### src/rtl/rv_mc_ctrl.sv
// rtl/rv_mc_ctrl.sv - RV32I multi-cycle control FSM with retired-instruction counter
module rv_mc_ctrl (
  input  logic        clk,
  input  logic        rst_n,
  input  logic [6:0]  opcode,
  input  logic [2:0]  funct3,
  input  logic [6:0]  funct7,
  input  logic        zf,
  output logic        PC_Write,
  output logic        PC0_Write,
  output logic        IR_Write,
  output logic        AB_Write,
  output logic        F_Write,
  output logic        MDR_Write,
  output logic        Mem_Write,
  output logic        Reg_Write,
  output logic [3:0]  ALU_OP,
  output logic        rs2_imm_s,
  output logic [1:0]  PC_s,
  output logic [1:0]  w_data_s,
  output logic        trap,
  output logic [3:0]  state,
  output logic [31:0] instret
);

  typedef enum logic [3:0] {
    S_IDLE     = 4'd0,
    S_FETCH    = 4'd1,
    S_DECODE   = 4'd2,
    S_EX_R     = 4'd3,
    S_EX_I     = 4'd4,
    S_WB_ALU   = 4'd5,
    S_LUI      = 4'd6,
    S_MEM_ADDR = 4'd7,
    S_LOAD_RD  = 4'd8,
    S_LOAD_WB  = 4'd9,
    S_STORE    = 4'd10,
    S_BRANCH   = 4'd11,
    S_JAL      = 4'd12,
    S_TRAP     = 4'd13
  } state_t;

  state_t      state_q, state_d;
  logic [31:0] instret_q, instret_d;

  // Only funct7[5] distinguishes SUB/SRA; the rest of the field is don't-care here.
  logic unused_funct7;
  assign unused_funct7 = ^{funct7[6], funct7[4:0]};

  always_ff @(posedge clk or negedge rst_n) begin
    if (!rst_n) begin
      state_q   <= S_IDLE;
      instret_q <= 32'd0;
    end else begin
      state_q   <= state_d;
      instret_q <= instret_d;
    end
  end

  always_comb begin
    state_d   = state_q;
    instret_d = instret_q;
    case (state_q)
      S_IDLE:   state_d = S_FETCH;
      S_FETCH:  state_d = S_DECODE;
      S_DECODE: begin
        case (opcode)
          7'b0110011: state_d = S_EX_R;
          7'b0010011: state_d = S_EX_I;
          7'b0110111: state_d = S_LUI;
          7'b0000011,
          7'b0100011: state_d = (funct3 == 3'b010) ? S_MEM_ADDR : S_TRAP;
          7'b1100011: state_d = (funct3 == 3'b000 || funct3 == 3'b001) ? S_BRANCH : S_TRAP;
          7'b1101111: state_d = S_JAL;
          default:    state_d = S_TRAP;
        endcase
      end
      S_EX_R, S_EX_I: state_d = S_WB_ALU;
      S_MEM_ADDR:     state_d = (opcode == 7'b0000011) ? S_LOAD_RD : S_STORE;
      S_LOAD_RD:      state_d = S_LOAD_WB;
      S_WB_ALU, S_LUI, S_LOAD_WB, S_STORE, S_BRANCH, S_JAL: begin
        state_d   = S_FETCH;
        instret_d = instret_q + 32'd1;
      end
      S_TRAP:   state_d = S_TRAP;
      default:  state_d = S_IDLE;
    endcase
  end

  // Outputs decode from the registered state, so an asynchronous reset clears them at once.
  always_comb begin
    PC_Write  = 1'b0;
    PC0_Write = 1'b0;
    IR_Write  = 1'b0;
    AB_Write  = 1'b0;
    F_Write   = 1'b0;
    MDR_Write = 1'b0;
    Mem_Write = 1'b0;
    Reg_Write = 1'b0;
    ALU_OP    = 4'b0000;
    rs2_imm_s = 1'b0;
    PC_s      = 2'b00;
    w_data_s  = 2'b00;
    trap      = 1'b0;
    case (state_q)
      S_FETCH: begin
        IR_Write  = 1'b1;
        PC_Write  = 1'b1;
        PC0_Write = 1'b1;
      end
      S_DECODE: AB_Write = 1'b1;
      S_EX_R: begin
        F_Write = 1'b1;
        ALU_OP  = {funct7[5], funct3};
      end
      S_EX_I: begin
        F_Write   = 1'b1;
        rs2_imm_s = 1'b1;
        ALU_OP    = (funct3 == 3'b101) ? {funct7[5], funct3} : {1'b0, funct3};
      end
      S_WB_ALU: Reg_Write = 1'b1;
      S_LUI: begin
        Reg_Write = 1'b1;
        w_data_s  = 2'b01;
      end
      S_MEM_ADDR: begin
        F_Write   = 1'b1;
        rs2_imm_s = 1'b1;
      end
      S_LOAD_RD: MDR_Write = 1'b1;
      S_LOAD_WB: begin
        Reg_Write = 1'b1;
        w_data_s  = 2'b11;
      end
      S_STORE: Mem_Write = 1'b1;
      S_BRANCH: begin
        ALU_OP   = 4'b1000;
        PC_s     = 2'b10;
        PC_Write = (funct3 == 3'b001) ? ~zf : zf;
      end
      S_JAL: begin
        Reg_Write = 1'b1;
        w_data_s  = 2'b10;
        PC_Write  = 1'b1;
        PC_s      = 2'b10;
      end
      S_TRAP:  trap = 1'b1;
      default: ;
    endcase
  end

  assign state   = state_q;
  assign instret = instret_q;

endmodule

### config.mk
export PLATFORM = ihp-sg13g2
export DESIGN_NAME = rv_mc_ctrl
export DESIGN_NICKNAME = d
export VERILOG_FILES = /design/src/rtl/rv_mc_ctrl.sv
export SDC_FILE = /design/constraint.sdc
export NUM_CORES = 1
export LEC_CHECK = 0
export BUFFER_PORTS_ARGS = -buffer_cell sg13g2_buf_2
export CORE_MARGIN = 30
export CORE_UTILIZATION = 45
export CTS_BUF_LIST = sg13g2_buf_8
export DETAILED_ROUTE_END_ITERATION = 8
export GPL_ROUTABILITY_DRIVEN = 0
export GPL_TIMING_DRIVEN = 0
export PLACE_DENSITY = 0.83
export SYNTH_ARGS = -nofsm -noshare
export SYNTH_HDL_FRONTEND = slang
export SYNTH_SLANG_ARGS = --single-unit
### constraint.sdc
create_clock -name clk -period 1.1 [get_ports clk]
set_input_delay 0.22 -clock clk [delete_from_list [all_inputs] [get_ports clk]]
set_output_delay 0.22 -clock clk [all_outputs]
set_load 0.03 [all_outputs]
## Word level (Yosys, flattened, before mapping)

Cells that the tools add are included.

- Add/sub/neg operators: 1
- Multiply operators: 0
- Div/mod/pow operators: 0
- Order comparisons: 0
- Equality and inequality tests: 23
- Shift operators: 0
- Muxes and demuxes: 19
- Bitwise logic cells: 1
- Reductions and logical operators: 12

Operator list:

| kind | number |
|---|---|
| $add A32 B1 Y32 const B | 1 |
| $pmux W4 S7 | 1 |
| $eq A4 B4 Y1 const B | 6 |
| $pmux W4 S6 | 1 |
| $eq A7 B6 Y1 const B | 3 |
| $eq A4 B3 Y1 const B | 4 |
| $eq A7 B7 Y1 const B | 2 |
| $pmux W4 S3 | 1 |
| $reduce_or A2 Y1 | 5 |
| $mux W1 | 9 |
| $eq A4 B2 Y1 const B | 2 |
| $mux W4 | 2 |
| $eq A7 B2 Y1 const B | 1 |
| $eq A7 B5 Y1 const B | 1 |
| $reduce_or A7 Y1 | 1 |
| $pmux W2 S3 | 1 |
| $reduce_or A6 Y1 | 1 |
| $eq A4 B1 Y1 const B | 1 |
| $logic_not A4 Y1 | 1 |
| $mux W2 | 2 |
| $reduce_or A4 Y1 | 1 |
| $eq A3 B1 Y1 const B | 1 |
| $eq A3 B2 Y1 const B | 1 |
| $eq A3 B3 Y1 const B | 1 |
| 6 further kinds | 6 |

- Flip-flop bits (word level): 36
- Bits in latches: 0
- RAM bits: 0
- ROM bits: 0
- Bits of input ports: 20
- Output and inout port bits: 54
- Memories kept: 0

## Depth between registers and ports, before layout

Gate-level depths: netlist (run 1).

- Depth in word-level cells: 5
- Gate-level depth with buffers: 8
- Gate-level depth less buffers: 6

## Least setup slack after synthesis (run 1)

OpenSTA, ideal clock, no wires.

- Path kind: reg2reg
- Start point: reg instret_q[4] (netlist: instret[4])
- End point: reg instret_q[30] (netlist: instret[30])
- Setup time: 0.126 ns
- Arrival time: 1.185 ns
- Required time: 0.974 ns
- Slack: -0.212 ns
- Stages on the path, launching flop included: 7
- Period minus slack after synthesis: 1.312 ns
- Path through: dfrbpq_1 > and4_1 > nand3_1 > or4_1 > buf_4 > nor4_2 > xor2_1

- Longest elaborated chain between the ends: 1

Ends and longest elaborated chain:

| item | RTL line | RTL |
|---|---|---|
| start: declaration | 44 | `logic [31:0] instret_q, instret_d;` |
| start signal: assignment | 56 | `instret_q <= instret_d;` |
| $add A32 B1 Y32 | 83 | `instret_d = instret_q + 32'd1;` |

Every way passes these cells.
A chain may end at the register's enable or synchronous reset.

## Worst setup path after layout (run 1)

- Start point: reg state_q[3] (netlist: state[3])
- End point: reg instret_q[13] (netlist: instret[13])

- Longest elaborated chain between the ends: 2

Ends and longest elaborated chain:

| item | RTL line | RTL |
|---|---|---|
| start: declaration | 43 | `state_t state_q, state_d;` |
| start signal: assignment | 55 | `state_q <= state_d;` |
| $eq A4 B3 Y1 / $eq A4 B4 Y1 (equally long branches) | 63 | `case (state_q)` |
| $reduce_or A6 Y1 * | 63 |  |

Mark *: on every way between the ends. The rest lies on a longest branch, timed or not.

==> run_results.csv, run 1 <==
group,metric,value,unit
floorplanning,rows,24,
final_layout,fin_util,0.7729,
grt,antenna_found_initial,0,
critical_path,crit_start,"state[3]",
cts,clock_latency,0.18,ns
route,vias,2824,
synthesis,yosysTopAreaCellShare,0.4525,
power,ir_drop,12.41,mV
route,dr.pass1.iters,4,
critical_path,crit_path_end_kind,"register",
critical_path,cp_top_family,"buffers and inverters",
timing,max_freq,663.5,MHz
critical_path,crit_top_cell,"buf_2",
timing,slew_violations,0,
critical_path,crit_buf_inv,4,
critical_path,startpoint_type,"register",
critical_path,crit_fanout,8,
cts,cts_inserted_buffers,9,
critical_path,r2r-end,"instret[13]",
run_status,run_status,"complete, but fails checks",
final_layout,area_growth,66.67,%
timing,fin_ws,-0.4071,ns
timing,setup_viol,52,
timing,fin_crit,1.507,ns
hold_path,hold_class,"primary input to async pin",
floorplanning,start_util,0.4637,
cts,cts_root_buffer,"buf_8",
route,totalWireLength,14380,microns
route,drc,0,
route,metal4_wirelength,1663,microns
critical_path,critPathSlowestCell,"dfrbpq_2",
synthesis,syn-num-nets,267,
timing,tns,-13.70,ns
synthesis,yosysTopAreaCell,"dfrbpq_1",
timing,drv_fanout,0,
synthesis,synth.ff_latch_count,36,
floorplanning,coreArea,8404,sq um
flow_run,maxCapViolCount,0,
route,detail_route.vias_per_cell,6.492,
route,drt-metal2-wl,7481,microns
timing,post-route-period-util,1.370,
placed_design,place.detailed.hpwl,7315,microns
synthesis,ys.flop_type,"dfrbpq_1",
floorplanning,ios,74,
timing,rsz0062_at_grt,"true",
route,post_drt_wl_per_cell,33.06,microns
critical_path,criticalPathCategory,"register to register",
cts,cts_tree,"done",
power,power_density,947.1,nW/um^2
grt,grt_pass1_wl,18590,microns
placed_design,numPortBuffers,66,
power,p_leak,0.1912,uW
synthesis,syn_area,3897,sq um
synthesis,ys_seq_area_frac,0.4525,
critical_path,crit_chain,"buf_2 -> nand2b_1 -> o21ai_1 -> a221oi_1 -> buf_1 -> buf_2 -> buf_8 -> nor4_2 -> xor2_1",
route,drtIter0Drc,325,
critical_path,slowest_delay,0.20,ns
final_layout,diodes,0,
timing,timing.final.hold_violations,0,
timing,slew_headroom,0.8837,
critical_path,r2r-start,"state[3]",
cts,cts.clk_slew.worst_paths,0.03,ns
route,ant_nets,0,
grt,grtUsageTotal,0.07107,
synthesis,yosys_warnings,1,
floorplanning,fp.dieArea,23430,sq um
synthesis,synthCells,247,
critical_path,cp_data_required_time,1.15,ns
cts,cts_buffer_depth,2,
synthesis,synth_area_leaders,"dfrbpq_1 (45%), xor2_1 (7.1%), xnor2_1 (5.6%)",
route,wl_metal3,5218,microns
grt,grt_max_degree,9,
cts,clock-sinks,36,
run_status,violations,"negative setup slack",
grt,grt_overflow,0,
grt,grt_pass1_vias,2495,
floorplanning,die_w,153.1,microns
critical_path,arrival,1.55,ns
floorplanning,tap_cells,0,
synthesis,ys_types,29,
synthesis,syn-mean-instance-area,15.78,sq um
final_layout,drive_above_1_share,0.4115,
critical_path,rrSetupSlack,-0.41,ns
timing,tightest_slew,0.2917,ns
final_layout,finish.net_count,450,
cts,cts_hold_buf,0,
critical_path,reg2reg_depth,9,
cts,htreeDepth,3,
timing,fin_skew,0.006451,ns
floorplanning,die_y,153.1,microns
-- sequential cells by signal, summed over array words and instances, names as in the netlist --
| signal | cells |
|---|---|
| instret | 32 |
| state | 4 |
-- layer usage --
| layer | vias up | global-route usage | share of wire |
|---|---|---|---|
| Metal5 | - | 0 | 0.0013 |
| Metal4 | 4 | 0.01206 | 0.12 |
| Metal3 | 220 | 0.09493 | 0.36 |
| Metal2 | 1362 | 0.1899 | 0.52 |
| Metal1 | 1238 | - | - |
-- final cells by class --
class | instances | area (sq um)
Clock inverter | 7 | 38.10
Fill cell | 302 | 1909
Buffer | 11 | 179.6
Inverter | 20 | 116.1
Timing Repair Buffer | 175 | 1978
Clock buffer | 9 | 212.3
Sequential cell | 36 | 1785
Tie cell | 1 | 7.258
Multi-Input combinational cell | 176 | 2179
-- synthesized netlist by cell type, drive strengths merged, types with 2 or more instances --
cell,number
and2,9
o21ai,11
nor2b,5
or3,2
nand2,14
inv,20
nor2,17
nand2b,8
dfrbpq,36
nor4,17
or2,8
xnor2,15
buf,14
nand3,9
a21oi,9
xor2,19
or4,2
nand3b,3
a221oi,4
nand4,6
nor3,14
-- per-stage QoR --
step | setup slack, ns | hold WS (ns) | instance area (sq um) | cells | total power (uW)
finish | -0.4071 | 0.2568 | 6496 | 435 | 6152
global route | -0.4286 | 0.2422 | 6496 | 435 | 6327
CTS | -0.1914 | 0.2521 | 6238 | 408 | 5733
detailed placement | -0.4927 | 0.2686 | 4688 | 327 | 3644
global placement | -0.2409 | 0.2676 | 4587 | 313 | 3566
floorplan | -0.1140 | 0.3143 | 3988 | 247 | 3105
-- layout by cell type, fill, tap and decap left out, types with 2 or more instances in the layout --
| cell type | instances |
|---|---|
| nor2b_1 | 4 |
| nand2b_1 | 7 |
| dfrbpq_2 | 12 |
| nand3_1 | 9 |
| buf_8 | 36 |
| xor2_1 | 19 |
| and2_2 | 3 |
| or2_1 | 8 |
| a21oi_1 | 4 |
| o21ai_1 | 11 |
| nand2_1 | 9 |
| nand3b_1 | 3 |
| xnor2_1 | 15 |
| dfrbpq_1 | 24 |
| a221oi_1 | 4 |
| buf_1 | 83 |
| nor2_2 | 8 |
| buf_16 | 6 |
| nor2_1 | 9 |
| nor3_2 | 13 |
| buf_2 | 68 |
| nor4_2 | 15 |
| inv_2 | 4 |
| and2_1 | 6 |
| buf_4 | 2 |
| nor4_1 | 2 |
| or3_1 | 2 |
| a21oi_2 | 5 |
| nand4_1 | 6 |
| inv_1 | 23 |
| or4_1 | 2 |
| nand2_2 | 5 |
-- kinds of logic after synthesis --
group,after synthesis,share of synthesized area
other cells,1,0.001862
compound gates,26,0.06750
flops,36,0.4525
buf+inv,34,0.05866
simple gates,116,0.2928
xor+xnor,34,0.1266
-- where the power goes --
group | switching, uW | internal [uW] | total [uW]
sequential | 89.7 | 2010 | 2100
combinational | 1520 | 1520 | 3030
clock | 401 | 619 | 1020
total | 2010 | 4150 | 6150
-- worst max path at each step --
stage          cells past startpoint  slack, ns          end
2_1_floorplan                      7      -0.11  instret[28]
3_5_place_dp                      10      -0.49  instret[28]
3_3_place_gp                       7      -0.24  instret[31]
4_1_cts                            7      -0.19  instret[23]
5_1_grt                            9      -0.43  instret[13]
6_report                           9      -0.41  instret[13]
-- what timing repair did --
| item | 4_1_cts | 5_1_grt |
|---|---|---|
| pin swaps | 48 | 34 |
| setup buffers | 68 | 35 |
| gates resized for setup | 114 | 24 |
| endpoints found under the setup margin | 50 | 50 |
No activity file was read; power rests on OpenSTA's default activity.
==> run 2, diff against run 1 <==
==> config.mk (replaced) <==
export PLATFORM = ihp-sg13g2
export DESIGN_NAME = rv_mc_ctrl
export DESIGN_NICKNAME = d
export VERILOG_FILES = /design/src/rtl/rv_mc_ctrl.sv
export SDC_FILE = /design/constraint.sdc
export NUM_CORES = 1
export LEC_CHECK = 0
export BUFFER_PORTS_ARGS = -buffer_cell sg13g2_buf_1
export CORE_MARGIN = 30
export CORE_UTILIZATION = 45
export CTS_BUF_LIST = sg13g2_buf_8
export DETAILED_ROUTE_END_ITERATION = 8
export GPL_ROUTABILITY_DRIVEN = 0
export GPL_TIMING_DRIVEN = 0
export PLACE_DENSITY = 0.82
export SYNTH_ARGS = -nofsm -noshare
export SYNTH_HDL_FRONTEND = slang
export SYNTH_SLANG_ARGS = --single-unit
==> run 2 against run 1 <==
Compared with the run above: the run still ends with negative setup slack unresolved; flip-flop and latch count unchanged; combinational power is 14% lower; final cell count down 4.4%; wire length decreased by 15%; total power is 6.7% lower; via count down 11%; register-to-register slack gained 0.13 ns; critical path type unchanged; largest power group unchanged.
==> run_results.csv, run 2 (same netlist as run 1, synthesis figures left out) <==
group,metric,value,unit
timing,slew_headroom,0.9044,
route,dr.pass1.iters,4,
critical_path,cp_data_required_time,1.14,ns
route,ant_nets,0,
critical_path,crit_chain,"buf_8 -> nand3b_1 -> o21ai_1 -> a221oi_1 -> buf_2 -> buf_8 -> nor4_2 -> xor2_1",
route,post_drt_wl_per_cell,29.34,microns
timing,max_freq,727.5,MHz
power,p_sw,1835,uW
grt,grt_pass1_vias,2412,
timing,rsz0062_at_grt,"true",
cts,htreeDepth,3,
critical_path,critPathSlowestCell,"dfrbpq_2",
run_status,violations,"negative setup slack",
floorplanning,tap_cells,0,
power,power_frac_clock,0.177,
cts,clock_latency,0.17,ns
run_status,run_status,"complete, but fails checks",
timing,fin_skew,0.006069,ns
timing,tightest_slew,0.2398,ns
grt,grt_pass1_wl,16680,microns
final_layout,area_growth,58.01,%
cts,cts_root_buffer,"buf_8",
final_layout,drive_above_1_share,0.3077,
cts,cts.clk_slew.worst_paths,0.03,ns
power,p_int,3907,uW
critical_path,arrival,1.41,ns
floorplanning,die_y,153.1,microns
route,drc,0,
final_layout,largest_register_ffs,32,
critical_path,crit_buf_inv,3,
final_layout,final_cell_mix,"buf_1 (112), buf_8 (33), inv_1 (25)",
floorplanning,start_util,0.4637,
critical_path,crit_fanout,8,
critical_path,criticalPathCategory,"register to register",
power,total_power,5742,uW
timing,hold_ws,0.2799,ns
cts,cts_inserted_buffers,9,
timing,fin_ws,-0.2746,ns
final_layout,finish.net_count,431,
timing,drv_fanout,0,
critical_path,crit_path_end_kind,"register",
cts,cts_tree,"done",
final_layout,multi_input_area,2172,sq um
timing,timing.final.hold_violations,0,
power,pwr-share-comb,0.457,
timing,post-route-period-util,1.250,
final_layout,seq_area,1785,sq um
critical_path,cp_top_family,"buffers and inverters",
power,ir_drop,11.23,mV
final_layout,fillers,331,
floorplanning,coreArea,8404,sq um
critical_path,startpoint_type,"register",
route,drtIter0Drc,297,
floorplanning,ios,74,
power,swShare,0.3195,
floorplanning,fp.dieArea,23430,sq um
flow_run,maxCapViolCount,0,
timing,slew_violations,0,
grt,grt_max_degree,9,
route,vias,2527,
placed_design,preCtsSetupSlack,-0.4864,ns
grt,antenna_found_initial,0,
power,power_density,932.5,nW/um^2
route,detail_route.vias_per_cell,6.075,
timing,setup_viol,49,
placed_design,numPortBuffers,66,
critical_path,crit_top_cell,"buf_8",
cts,clock-sinks,36,
floorplanning,die_w,153.1,microns
grt,grt_overflow,0,
timing,fin_crit,1.375,ns
floorplanning,rows,24,
power,seq_power_share,0.366,
placed_design,place.detailed.hpwl,7154,microns
cts,cts_hold_buf,0,
grt,grtUsageTotal,0.06311,
hold_path,hold_class,"register to register",
final_layout,final_common_cell,"buf_1",
route,totalWireLength,12210,microns
critical_path,slowest_delay,0.23,ns
cts,cts_buffer_depth,2,
power,p_leak,0.1997,uW
final_layout,diodes,0,
==> run 2: cell types whose count changed in the layout (fill, tap and decap cells not counted), sizes merged <==
cell / delta
buf: -19
==> run 2: repair_timing <==
action                     in CTS  in global routing
hold endpoints to repair        0                  0
setup buffers                  60                 24
pin swaps                      38                 36
resized for setup             102                 37
setup endpoints to repair      50                 51
==> run 2: per-stage QoR <==
stage / setup TNS (ns) / instances / area [sq um] / util
after global routing: -11.42 / 416 / 6158 / 0.7327
after floorplan: -2.439 / 247 / 3988 / -
after CTS: -5.601 / 401 / 5897 / 0.7016
final: -8.789 / 416 / 6158 / 0.7327
after global placement: -14.40 / 313 / 4467 / 0.5315
after detailed placement: -13.28 / 328 / 4576 / 0.5445
==> run 2: final timing paths <==
path | cells after the start | startpoint | endpoint | slack (ns)
setup / recovery | 8 | state[0] | instret[13] | -0.27
hold / removal | 1 | instret[23] | instret[23] | 0.28
setup reg to reg | 8 | state[0] | instret[13] | -0.27
hold reg to reg | 1 | instret[23] | instret[23] | 0.28
max in group asynchronous | 4 | rst_n | instret[5] | 0.13
min in group asynchronous | 2 | rst_n | instret[6] | 0.38
==> run 2: routing by layer <==
metal   track usage  wire (microns)  vias up
Metal1            -               -     1199
Metal2       0.1667            6483     1201
Metal3      0.09049            4769      127
Metal4     0.004593             954        0
Metal5            0               0        -
==> run 2: power by group through the flow <==
stage	logic, uW	clock network [uW]	registers [uW]
finish	2620	1010	2100
CTS	2280	1010	2080
detailed placement	1430	0	2130
global route	2780	1080	2110
floorplan	860	0	2240
global placement	1360	0	2130
==> run 2: layout make-up <==
type / count / share of cell area
multi-input cells: 176 / 0.3527
flip-flops and latches: 36 / 0.2899
repair buffers: 155 / 0.2669
clock buffers: 9 / 0.03447
plain buffers: 12 / 0.02976
inverters: 20 / 0.01886
clock inverters: 7 / 0.006187
tie cells: 1 / 0.001179
==> run 3, diff against run 2 <==
--- a/config.mk
+++ b/config.mk
@@ -7,12 +7,12 @@
 export LEC_CHECK = 0
 export BUFFER_PORTS_ARGS = -buffer_cell sg13g2_buf_1
 export CORE_MARGIN = 30
-export CORE_UTILIZATION = 45
+export CORE_UTILIZATION = 54
 export CTS_BUF_LIST = sg13g2_buf_8
 export DETAILED_ROUTE_END_ITERATION = 8
 export GPL_ROUTABILITY_DRIVEN = 0
 export GPL_TIMING_DRIVEN = 0
-export PLACE_DENSITY = 0.82
+export PLACE_DENSITY = 0.92
 export SYNTH_ARGS = -nofsm -noshare
 export SYNTH_HDL_FRONTEND = slang
 export SYNTH_SLANG_ARGS = --single-unit
==> constraint.sdc (replaced) <==
create_clock -name clk -period 1.38 [get_ports clk]
set_input_delay 0.276 -clock clk [delete_from_list [all_inputs] [get_ports clk]]
set_output_delay 0.276 -clock clk [all_outputs]
set_load 0.03 [all_outputs]
==> run 3 against run 2 <==
Compared with the run above: sequential power shrank 20%; the run still ends with negative setup slack unresolved; flip-flop and latch count is the same; sequential share of layout area grew 3.7 points; clock-buffer cell count is the same; largest cell class unchanged.
==> run_results.csv, run 3 (same netlist as run 1, synthesis figures left out) <==
group,metric,value,unit
run_status,run_status,"complete, but fails checks",
run_status,violations,"negative setup slack",
floorplanning,die_y,145.0,microns
critical_path,startpoint_type,"register",
timing,fin_skew,0.002649,ns
hold_path,hold_class,"register to register",
route,detail_route.vias_per_cell,5.905,
route,ant_nets,0,
timing,fin_crit,1.395,ns
cts,cts_hold_buf,0,
floorplanning,ios,74,
cts,cts.clk_slew.worst_paths,0.03,ns
route,post_drt_wl_per_cell,27.30,microns
power,ir_drop,8.750,mV
final_layout,diodes,0,
final_layout,fillers,296,
final_layout,final_common_cell,"buf_1",
final_layout,final_cell_mix,"buf_1 (95), dfrbpq_1 (25), inv_1 (23)",
floorplanning,die_w,145.0,microns
placed_design,place.detailed.hpwl,7379,microns
critical_path,arrival,1.43,ns
floorplanning,tap_cells,0,
floorplanning,rows,22,
critical_path,crit_start,"state[2]",
hold_path,hp-start,"instret[31]",
critical_path,crit_path_end_kind,"register",
timing,rsz0062_at_grt,"true",
cts,cts_buffer_depth,2,
route,vias,2185,
floorplanning,coreArea,7025,sq um
cts,cts_inserted_buffers,9,
cts,clock-sinks,36,
timing,tightest_slew,0.2367,ns
power,p_leak,0.1373,uW
floorplanning,fp.dieArea,21010,sq um
power,power_density,743.9,nW/um^2
critical_path,crit_fanout,8,
final_layout,area_growth,39.99,%
flow_run,maxCapViolCount,0,
route,totalWireLength,10100,microns
placed_design,placed_cells_incl_taps,328,
floorplanning,start_util,0.5548,
grt,grt_overflow,0,
placed_design,numPortBuffers,66,
grt,grtUsageTotal,0.05969,
final_layout,largest_register_ffs,32,
timing,timing.final.hold_violations,0,
grt,grt_max_degree,9,
grt,antenna_found_initial,0,
final_layout,seq_area,1784,sq um
timing,drv_fanout,0,
cts,htreeDepth,3,
route,drc,0,
critical_path,r2r-start,"state[2]",
final_layout,drive_above_1_share,0.2162,
grt,grt_pass1_vias,2064,
critical_path,cp_data_required_time,1.42,ns
timing,fin_ws,-0.01507,ns
route,drtIter0Drc,298,
timing,slew_violations,0,
final_layout,fin_util,0.7766,
critical_path,slowest_delay,0.19,ns
final_layout,finish.net_count,388,
final_layout,multi_input_area,2079,sq um
timing,slew_headroom,0.9056,
critical_path,critPathSlowestCell,"dfrbpq_2",
cts,clock_latency,0.17,ns
final_layout,fin_cells,370,
critical_path,criticalPathCategory,"register to register",
grt,grt_pass1_wl,14160,microns
timing,setup_viol,3,
critical_path,crit_chain,"buf_8 -> buf_16 -> nand3b_1 -> o21ai_1 -> a221oi_1 -> buf_2 -> buf_8 -> buf_16 -> nor4_2 -> xor2_1",
route,dr.pass1.iters,4,
cts,cts_root_buffer,"buf_8",
cts,cts_tree,"done",
timing,post-route-period-util,1.011,
timing,max_freq,716.8,MHz
## run 3: cell types whose count changed in the layout (fill, tap and decap cells not counted), sizes merged
cell,delta
buf,-43
inv,-3
## run 3: layout make-up
cell class	instances	share of cell area
timing repair buffer	111	0.1955
multi-input combinational	176	0.3811
buffer	13	0.03193
tie	1	0.001330
clock buffer	9	0.03891
clock inverter	4	0.003991
sequential	36	0.3269
inverter	20	0.02029
## run 3: metrics by stage
| step | power (uW) | area, sq um | setup TNS [ns] | setup WS [ns] | hold slack [ns] |
|---|---|---|---|---|---|
| floorplan | 2426 | 3897 | 0 | 0.06825 | 0.3469 |
| finish | 4059 | 5456 | -0.02581 | -0.01507 | 0.2645 |
| CTS | 3722 | 5022 | 0 | 0.0003656 | 0.2752 |
| global route | 4225 | 5456 | -0.9409 | -0.06616 | 0.2724 |
| detailed placement | 2788 | 4485 | -4.605 | -0.2252 | 0.2673 |
| global placement | 2719 | 4376 | -0.01710 | -0.006760 | 0.2635 |
## run 3: repair_timing
action	in CTS	in global routing
pin swaps	5	25
setup endpoints to repair	40	40
setup buffers	12	19
resized for setup	41	45
## run 3: report_power, final
| group | internal [uW] | switching (uW) |
|---|---|---|
| clock network | 486 | 278 |
| registers | 1600 | 93.6 |
| logic | 728 | 873 |
| total | 2810 | 1240 |
## run 3: worst max-delay path, delay by kind of cell (launching register included)
kind,cells,cell delay (ns)
AO/OA/AOI/OAI,2,0.21
XOR/XNOR,1,0.14
flip-flops,1,0.19
AND/OR/NAND/NOR,2,0.26
buffers and inverters,5,0.46
## run 3: worst paths after layout
path | cells after the start | slack, ns | endpoint
setup / recovery | 10 | -0.02 | instret[19]
hold / removal | 1 | 0.26 | instret[31]
setup reg to reg | 10 | -0.02 | instret[19]
hold reg to reg | 1 | 0.26 | instret[31]
max in group asynchronous | 4 | 0.39 | instret[23]
min in group asynchronous | 2 | 0.42 | instret[24]
## run 3: per-layer routing
metal	track usage	wire length, microns
Metal2	0.1662	5977
Metal3	0.08083	3617
Metal4	0.001903	506
Metal5	0	0
